===== src/rtl/mem_pkg.sv =====
// Shared encodings for the data-side memory port: request ops, access sizes,
// the default ROM/RAM split, the read-tracking FSM states and store-lane helpers.
package mem_pkg;

  typedef enum logic [1:0] {
    OP_NONE   = 2'b00,
    OP_LOAD_S = 2'b01,
    OP_LOAD_U = 2'b10,
    OP_STORE  = 2'b11
  } mem_op_e;

  typedef enum logic [1:0] {
    SZ_BYTE = 2'b00,
    SZ_HALF = 2'b01,
    SZ_WORD = 2'b10,
    SZ_RSVD = 2'b11
  } mem_size_e;

  localparam logic [31:0] ROM_TOP_DEFAULT = 32'h0000_FFFF;

  typedef enum logic [1:0] {
    ST_IDLE = 2'b00,
    ST_RD_F = 2'b01,
    ST_RD_D = 2'b10
  } arb_state_e;

  function automatic logic [3:0] store_strobe(input mem_size_e sz, input logic [1:0] off);
    case (sz)
      SZ_BYTE: store_strobe = 4'b0001 << off;
      SZ_HALF: store_strobe = 4'b0011 << off;
      default: store_strobe = 4'b1111;
    endcase
  endfunction

  // Replicating the datum lets the strobes alone pick the destination lane.
  function automatic logic [31:0] store_data(input mem_size_e sz, input logic [31:0] wd);
    case (sz)
      SZ_BYTE: store_data = {4{wd[7:0]}};
      SZ_HALF: store_data = {2{wd[15:0]}};
      default: store_data = wd;
    endcase
  endfunction

endpackage


===== src/rtl/mem_load_align.sv =====
// Load return formatting: shifts the addressed lane down to bit 0 and
// sign- or zero-extends it to 32 bits.
module mem_load_align
  import mem_pkg::*;
(
  input  logic [31:0] word_i,
  input  logic [1:0]  off_i,
  input  mem_size_e   size_i,
  input  logic        sign_i,
  output logic [31:0] data_o
);

  logic [31:0] shifted;

  always_comb begin
    shifted = word_i >> {off_i, 3'b000};
    case (size_i)
      SZ_BYTE: data_o = {{24{sign_i & shifted[7]}}, shifted[7:0]};
      SZ_HALF: data_o = {{16{sign_i & shifted[15]}}, shifted[15:0]};
      default: data_o = shifted;
    endcase
  end

endmodule


===== src/rtl/mem_port_arbiter.sv =====
// Port B sequencer: arbitrates fetch and data requests one access per cycle,
// drives the ROM/RAM port, and routes the 1-cycle-late read data back.
module mem_port_arbiter
  import mem_pkg::*;
#(
  parameter logic [31:0] ROM_TOP = ROM_TOP_DEFAULT
) (
  input  logic        clk,
  input  logic        rst,
  input  logic        fReq,
  input  logic [31:0] fAddr,
  output logic        fGnt,
  output logic        fRvalid,
  output logic [31:0] fRdata,
  input  logic        dReq,
  input  logic [1:0]  dOp,
  input  logic [1:0]  dSize,
  input  logic [31:0] dAddr,
  input  logic [31:0] dWdata,
  output logic        dGnt,
  output logic        dErr,
  output logic        dRvalid,
  output logic [31:0] dRdata,
  output logic [31:0] memAddr,
  output logic [3:0]  wen,
  output logic [31:0] din,
  output logic        romEnB,
  output logic        ramEnB,
  input  logic [31:0] romDout,
  input  logic [31:0] ramDout,
  output arb_state_e  dbgState
);

  // Handshake: a requester raises xReq with stable fields and keeps them until
  // the cycle xGnt (or dErr) is high; that cycle is the transfer, no back-pressure after.
  mem_op_e    d_op;
  mem_size_e  d_size;
  logic       d_active, d_store, d_misalign, d_illegal, d_legal;
  logic       f_win, d_win;

  arb_state_e state_q;
  logic       last_d_q;
  logic       f_rvalid_q, d_rvalid_q;
  logic       rd_rom_q, rd_sign_q;
  logic [1:0] rd_off_q;
  mem_size_e  rd_size_q;

  logic [31:0] rd_word, rd_aligned;

  assign d_op   = mem_op_e'(dOp);
  assign d_size = mem_size_e'(dSize);

  always_comb begin
    d_active = dReq && (d_op != OP_NONE) && !rst;
    d_store  = (d_op == OP_STORE);
    case (d_size)
      SZ_HALF: d_misalign = dAddr[0];
      SZ_WORD: d_misalign = |dAddr[1:0];
      SZ_RSVD: d_misalign = 1'b1;
      default: d_misalign = 1'b0;
    endcase
    d_illegal = d_active && (d_misalign || (d_store && (dAddr <= ROM_TOP)));
    d_legal   = d_active && !d_illegal;
    // Fetch only overtakes a legal data request right after a data grant.
    f_win     = fReq && !rst && (!d_legal || last_d_q);
    d_win     = d_legal && !f_win;
  end

  always_comb begin
    fGnt    = f_win;
    dGnt    = d_win;
    dErr    = d_illegal;
    memAddr = '0;
    wen     = '0;
    din     = '0;
    romEnB  = 1'b0;
    ramEnB  = 1'b0;
    if (f_win) begin
      memAddr = fAddr;
      romEnB  = (fAddr <= ROM_TOP);
      ramEnB  = (fAddr > ROM_TOP);
    end else if (d_win) begin
      memAddr = dAddr;
      if (d_store) begin
        ramEnB = 1'b1;
        wen    = store_strobe(d_size, dAddr[1:0]);
        din    = store_data(d_size, dWdata);
      end else begin
        romEnB = (dAddr <= ROM_TOP);
        ramEnB = (dAddr > ROM_TOP);
      end
    end
  end

  always_ff @(posedge clk) begin
    if (rst) begin
      state_q    <= ST_IDLE;
      last_d_q   <= 1'b0;
      f_rvalid_q <= 1'b0;
      d_rvalid_q <= 1'b0;
      rd_rom_q   <= 1'b0;
      rd_sign_q  <= 1'b0;
      rd_off_q   <= 2'b00;
      rd_size_q  <= SZ_WORD;
    end else begin
      if (f_win) begin
        last_d_q <= 1'b0;
      end else if (d_win) begin
        last_d_q <= 1'b1;
      end
      if (f_win) begin
        state_q    <= ST_RD_F;
        f_rvalid_q <= 1'b1;
        d_rvalid_q <= 1'b0;
        rd_rom_q   <= (fAddr <= ROM_TOP);
        rd_sign_q  <= 1'b0;
        rd_off_q   <= 2'b00;
        rd_size_q  <= SZ_WORD;
      end else if (d_win && !d_store) begin
        state_q    <= ST_RD_D;
        f_rvalid_q <= 1'b0;
        d_rvalid_q <= 1'b1;
        rd_rom_q   <= (dAddr <= ROM_TOP);
        rd_sign_q  <= (d_op == OP_LOAD_S);
        rd_off_q   <= dAddr[1:0];
        rd_size_q  <= d_size;
      end else begin
        state_q    <= ST_IDLE;
        f_rvalid_q <= 1'b0;
        d_rvalid_q <= 1'b0;
      end
    end
  end

  assign rd_word = rd_rom_q ? romDout : ramDout;

  mem_load_align u_align (
    .word_i (rd_word),
    .off_i  (rd_off_q),
    .size_i (rd_size_q),
    .sign_i (rd_sign_q),
    .data_o (rd_aligned)
  );

  // A reset landing on the return cycle swallows the response.
  assign fRvalid  = f_rvalid_q && !rst;
  assign dRvalid  = d_rvalid_q && !rst;
  assign fRdata   = fRvalid ? rd_word : '0;
  assign dRdata   = dRvalid ? rd_aligned : '0;
  assign dbgState = state_q;

endmodule


===== config.mk =====
export PLATFORM = asap7
export DESIGN_NAME = mem_port_arbiter
export DESIGN_NICKNAME = d
export VERILOG_FILES = /design/src/rtl/mem_pkg.sv /design/src/rtl/mem_load_align.sv /design/src/rtl/mem_port_arbiter.sv
export SDC_FILE = /design/constraint.sdc
export NUM_CORES = 1
export LEC_CHECK = 0
export ABC_CLOCK_PERIOD_IN_PS = 463
export BUFFER_PORTS_ARGS = -buffer_cell BUFx2_ASAP7_75t_R
export CORE_MARGIN = 0.75
export CORE_UTILIZATION = 46
export CORNER = BC
export DETAILED_ROUTE_END_ITERATION = 16
export PLACE_DENSITY = 0.89
export SLEW_MARGIN = 20
export SYNTH_ARGS = -nofsm -noshare
export SYNTH_HDL_FRONTEND = slang
export SYNTH_SLANG_ARGS = --single-unit

===== constraint.sdc =====
# times in ps, capacitances in fF
create_clock -name clk -period 463 [get_ports clk]
set_input_delay 46.3 -clock clk [delete_from_list [all_inputs] [get_ports clk]]
set_output_delay 46.3 -clock clk [all_outputs]
set_load 2 [all_outputs]

==> run_results.csv, run 1 <==
group,metric,value,unit
sta,slew-limit-headroom,49.7,%
sta,timing.final.crit_share,80.9,%
clock_tree,htreeDepth,1,
critical_path,r2r-end,"rd_size_q[1]$_SDFFE_PP1P_",
floorplanning,die_h,11.9,um
outcome,status,"finished clean",
layout,nNetsFinal,953,
clock_tree,clk_pin_slew,15,ps
clock_tree,cts_inserted_buffers,3,
routing,via_per_inst,6.91,
floorplanning,rows,38,
synth,syn-instance-count,512,
layout,drive_gt1_share,63.3,%
layout,syn2layout_area_growth,44.2,%
global_route,grt_pass1_wl,2.60,mm
sta,tightest_slew,161,ps
floorplanning,pin_count,309,
global_route,grt_pass1_vias,5823,
routing,vias,5942,
critical_path,crit_buf_inv,4,
global_route,grtUsageTotal,13.8,%
critical_path,path_cells,"BUFx2, INVx1, AO22x1, OA31x2, AO31x2, INVx3, AO21x1, BUFx2",
critical_path,required,417,ps
clock_tree,cts_setup_buffers,0,
critical_path,regToRegSetupSlack,294,ps
job,cap_violations,0,
critical_path,reg2reg_depth,7,
routing,drt_iter0_drc,176,
sta,fmax,2.67,GHz
routing,wl,1.69,mm
floorplanning,dieArea,141,um^2
synth,ys_types,30,
synth,ys_seq_elements,9,
synth,ys_warn_count,1,
routing,m2_length,529,um
critical_path,cp_slowest_cell,"AO31x2",
synth,syn_area_per_cell,0.0965,um^2
critical_path,cp_top_family,"compound AO/OA/AOI/OAI gates",
routing,wl_m3,774,um
global_route,overflow,0,
pwr,irDropWorstVdd,1.19,mV
critical_path,cp_max_fo,36,
min_path,worstHoldStart,"dOp[0]",
routing,dr.pass1.iters,4,
routing,drc_errors,0,
clock_tree,cts_buffer_depth,2,
floorplanning,die_w,11.9,um
layout,antenna_cells,0,
sta,hold_viol,0,
layout,mostFrequentLayoutCell,"BUFx2",
sta,fin_hold_ws,42.3,ps
floorplanning,start_util,46.7,%
sta,skew,0.869,ps
min_path,min_to,"rd_sign_q$_SDFFE_PP0P_",
placement,pre_cts_slack,96.9,ps
layout,final_core_util,67.3,%
placement,gp_congestion,0.627,
critical_path,cp.depth,8,
clock_tree,clock-sinks,9,
sta,setup_ws,88.4,ps
clock_tree,cts.repair.resized,0,
clock_tree,tritoncts,"built",
sta,drv_slew,0,
routing,routedWlPerCell,1.97,um
floorplanning,core-area,106,um^2
sta,rsz0062_at_grt,"false",
critical_path,critPathKind,"in2out",
placement,port_buffers,308,
global_route,grt_max_degree,37,
clock_tree,clk_latency,29,ps
synth,synth_nets,680,
critical_path,path_common_cell,"BUFx2",
min_path,whs_path_depth,2,
routing,wl_m4,283,um
critical_path,max_stage_delay,53,ps
synth,seq_area_frac_synth,5.31,%
routing,detail-route-antenna-nets,0,
critical_path,crit_arrival,328,ps
sta,finalSetupTns,0,ps
critical_path,cp-start-kind,"primary input",
sta,finalSetupViolCount,0,
min_path,hold_path_class,"in2reg",
sta,layout_min_cycle_time,375,ps
clock_tree,cts_root_buffer,"BUFx2",
clock_tree,hold_buffers,0,
pwr,leakage,50.0,nW
placement,detailed_place_hpwl,1.43,mm
critical_path,cp-end-kind,"output port",
synth,syn-cell-area,49.4,um^2
critical_path,worstReg2RegStart,"last_d_q$_SDFFE_PP0P_",
pwr,p_per_area,3040,nW/um^2
layout,final_cell_mix,"BUFx2, AND2x2, AO21x1",
==> synthesized netlist by cell type <==
| library cell | n | share of area (%) |
|---|---|---|
| OR4x1 | 6 | 1.2 |
| BUFx2 | 34 | 5.0 |
| AOI211x1 | 7 | 2.5 |
| BUFx6f | 5 | 1.5 |
| AO31x2 | 1 | 0.47 |
| OA21x2 | 35 | 7.2 |
| DFFHQNx1 | 9 | 5.3 |
| OA31x2 | 1 | 0.44 |
| AOI21x1 | 21 | 5.0 |
| OAI21x1 | 4 | 0.94 |
| OA211x2 | 17 | 4.0 |
| OR3x1 | 4 | 0.71 |
| OR3x2 | 1 | 0.21 |
| AND2x2 | 85 | 15 |
| AO22x1 | 4 | 1.1 |
| AND3x1 | 66 | 12 |
| OR2x2 | 12 | 2.1 |
| NAND2x1 | 23 | 4.1 |
| AO21x1 | 69 | 12 |
| BUFx3 | 5 | 0.89 |
| INVx1 | 15 | 1.3 |
| AO21x2 | 21 | 4.3 |
| AND3x4 | 1 | 0.41 |
| INVx3 | 1 | 0.15 |
| INVx2 | 3 | 0.35 |
| NOR2x1 | 49 | 8.7 |
| OR5x1 | 3 | 0.71 |
| AND2x4 | 2 | 0.59 |
| AO32x1 | 7 | 1.7 |
| AND4x1 | 1 | 0.21 |
==> through the flow <==
stage / area (um^2) / cells / total power, mW
after global routing: 71.2 / 860 / 0.224
after global placement: 70.8 / 856 / 0.180
after detailed placement: 70.8 / 856 / 0.183
after floorplan: 49.4 / 512 / 0.129
after CTS: 71.2 / 860 / 0.217
final: 71.2 / 860 / 0.217
==> final cells by class <==
type | count | area, um^2
Inverter | 19 | 0.904
Clock buffer | 4 | 0.452
Fill cell | 558 | 34.6
Timing Repair Buffer | 312 | 22.8
Multi-Input combinational cell | 440 | 42.2
Tap cell | 76 | 2.22
Sequential cell | 9 | 2.62
==> state kept, by name (all words and copies together), names as in the netlist <==
| register | flops |
|---|---|
| rd_rom_q | 1 |
| rd_size_q | 2 |
| dbgState | 2 |
| last_d_q | 1 |
| rd_sign_q | 1 |
| rd_off_q | 2 |
==> worst max-delay path by stage <==
| stage | start | slack (ps) | endpoint |
|---|---|---|---|
| after global placement | dSize[0] | 107 | memAddr[13] |
| after global routing | dSize[0] | 79 | memAddr[17] |
| after detailed placement | dSize[0] | 97 | memAddr[17] |
| final | dSize[0] | 88 | ramEnB |
| after floorplan | dAddr[16] | 203 | din[24] |
| after CTS | dSize[0] | 97 | memAddr[17] |
==> worst register-to-register path, stage delays in order, from the launching register on <==
cell and delay (ps):
DFFHQNx1 46, OR3x1 31, INVx1 11, OR3x2 18, INVx2 14, AND2x2 18, AO21x1 16, NAND2x1 8
==> logic make-up after synthesis <==
kind of cell / synth area share, %
AND/OR/NAND/NOR: 45.7
flip-flops: 5.31
buffers and inverters: 9.21
AO/OA/AOI/OAI: 39.8
==> where the power goes <==
part	switching [mW]	internal (mW)
registers	0.00177	0.0306
clock network	0.0111	0.0231
logic	0.0699	0.0802
==> layer usage <==
metal | vias to the layer above | global-route usage, % | part of all wire [%]
M3 | 537 | 28.1 | 46
M5 | 0 | 3.98 | 6.0
M4 | 137 | 6.84 | 17
M6 | 0 | 0 | 0
M7 | - | 0 | 0
M1 | 2342 | - | -
M2 | 2926 | 28.2 | 31
No activity file was read; power rests on OpenSTA's default activity.
==> run 2: changes to the inputs <==
- ABC_CLOCK_PERIOD_IN_PS: 463 -> 350
- CORE_UTILIZATION: 46 -> 43
- PLACE_DENSITY: 0.89 -> 0.84
- clock period: 463 -> 350 ps (I/O delays scaled with it)
==> run 2 against run 1 <==
  * Sequential share of layout area about the same
  * Setup slack got worse by 77 ps
  * Critical path type is now reg2out
  * Clock power increased by 57%
  * Critical path depth unchanged
  * Register-to-register slack got worse by 110 ps
  * Combinational power increased by 34%
  * Routed wire length increased by 0.71%
  * Largest cell class unchanged
  * Cell count increased by 0.70%
  * Core utilization decreased by 3.6 points
==> run_results.csv, run 2 (same netlist as run 1, synthesis figures left out) <==
group,metric,value,unit
outcome,status,"finished clean",
pwr,irDropWorstVdd,1.94,mV
clock_tree,htreeDepth,1,
layout,fill_cells,621,
clock_tree,cts.repair.resized,0,
layout,final_cell_mix,"BUFx2, AND2x2, AO21x1",
critical_path,critPathKind,"reg2out",
layout,drive_gt1_share,63.5,%
clock_tree,cts_inserted_buffers,3,
sta,timing.final.crit_share,96.6,%
layout,antenna_cells,0,
sta,finalSetupTns,0,ps
floorplanning,die_w,12.2,um
floorplanning,pin_count,309,
sta,slew-limit-headroom,52.6,%
global_route,grt_pass1_wl,2.68,mm
floorplanning,start_util,43.9,%
critical_path,path_cells,"INVx1, BUFx3, AOI21x1, NAND2x1, AO32x1, AO21x1, AND2x2, BUFx2",
sta,fmax,2.96,GHz
layout,nNetsFinal,957,
pwr,p_per_area,4130,nW/um^2
floorplanning,die_h,12.2,um
sta,tightest_slew,152,ps
critical_path,cp_top_family,"buffers and inverters",
critical_path,cp_max_fo,25,
routing,vias,5944,
clock_tree,cts_buffer_depth,2,
clock_tree,cts_setup_buffers,0,
placement,port_buffers,308,
placement,place_inst,862,
routing,detail-route-antenna-nets,0,
layout,mostFrequentLayoutCell,"BUFx2",
floorplanning,core-area,113,um^2
job,cap_violations,0,
sta,rsz0062_at_grt,"false",
critical_path,cp-end-kind,"output port",
routing,drc_errors,0,
sta,layout_min_cycle_time,338,ps
clock_tree,hold_buffers,0,
sta,finalSetupViolCount,0,
sta,drv_slew,0,
global_route,grtUsageTotal,13.2,%
floorplanning,rows,39,
critical_path,cp-start-kind,"register",
sta,skew,0.627,ps
min_path,whs_path_depth,2,
routing,drt_iter0_drc,101,
layout,finalNonFillerCells,866,
critical_path,cp_slowest_cell,"DFFHQNx1",
pwr,leakage,50.5,nW
clock_tree,cts_root_buffer,"BUFx4",
layout,multiInputGateArea,42.2,um^2
critical_path,crit_buf_inv,3,
global_route,overflow,0,
critical_path,crit_arrival,303,ps
layout,regArea,2.62,um^2
clock_tree,clk_latency,35,ps
critical_path,required,315,ps
min_path,hold_path_class,"in2reg",
sta,hold_viol,0,
routing,routedWlPerCell,1.97,um
clock_tree,tritoncts,"built",
placement,detailed_place_hpwl,1.45,mm
global_route,grt_max_degree,37,
floorplanning,dieArea,149,um^2
routing,dr.pass1.iters,4,
critical_path,reg2reg_depth,7,
clock_tree,clk_pin_slew,11,ps
placement,gp_congestion,0.654,
critical_path,cp.depth,8,
routing,wl,1.70,mm
global_route,grt_pass1_vias,5888,
routing,via_per_inst,6.86,
critical_path,max_stage_delay,62,ps
clock_tree,clock-sinks,9,
layout,syn2layout_area_growth,45.2,%
[run 2: cell count changes in the layout (fill, tap and decap cells not counted), sizes merged]
cell  previous run  this run
BUF            316       320
[run 2: where the power goes]
group	internal, mW	switching, mW
clock network	0.0395	0.0142
registers	0.0406	0.00143
logic	0.107	0.0938
[run 2: path summary, 6_finish.rpt]
check | startpoint | to | slack, ps
max reg2reg | last_d_q$_SDFFE_PP0P_ | rd_size_q[1]$_SDFFE_PP1P_ | 183
max | rd_rom_q$_SDFFE_PP0P_ | dRdata[11] | 12
min reg2reg | rd_size_q[1]$_SDFFE_PP1P_ | rd_size_q[1]$_SDFFE_PP1P_ | 51
min | dOp[0] | rd_sign_q$_SDFFE_PP0P_ | 25
[run 2: per-layer routing]
metal	vias up	share of wire (%)	routed length, um	GRT usage [%]
M2	2887	31	525	26.9
M7	-	0	0	0
M6	0	0	0	0
M3	567	45	766	26.4
M1	2350	-	-	-
M5	2	6.8	115	4.40
M4	138	17	296	6.71
[run 2: area by class of cell]
cell class                      instances  share of cell area (%)
Sequential cell                         9                    3.66
Tap cell                               78                    3.17
Inverter                               19                    1.26
Timing Repair Buffer                  316                    32.3
Multi-Input combinational cell        440                    58.9
Clock buffer                            4                   0.752
[run 2: through the flow]
stage	worst slack [ps]	power, mW	area (um^2)	utilization [%]	hold WS, ps
3_5_place_dp	35.7	0.243	71.2	63.2	51.3
6_report	11.7	0.296	71.7	63.7	25.3
2_1_floorplan	113	0.170	49.4	-	46.1
3_3_place_gp	37.8	0.240	71.2	63.2	49.8
5_1_grt	4.48	0.305	71.7	63.7	25.3
4_1_cts	18.0	0.296	71.7	63.7	25.0
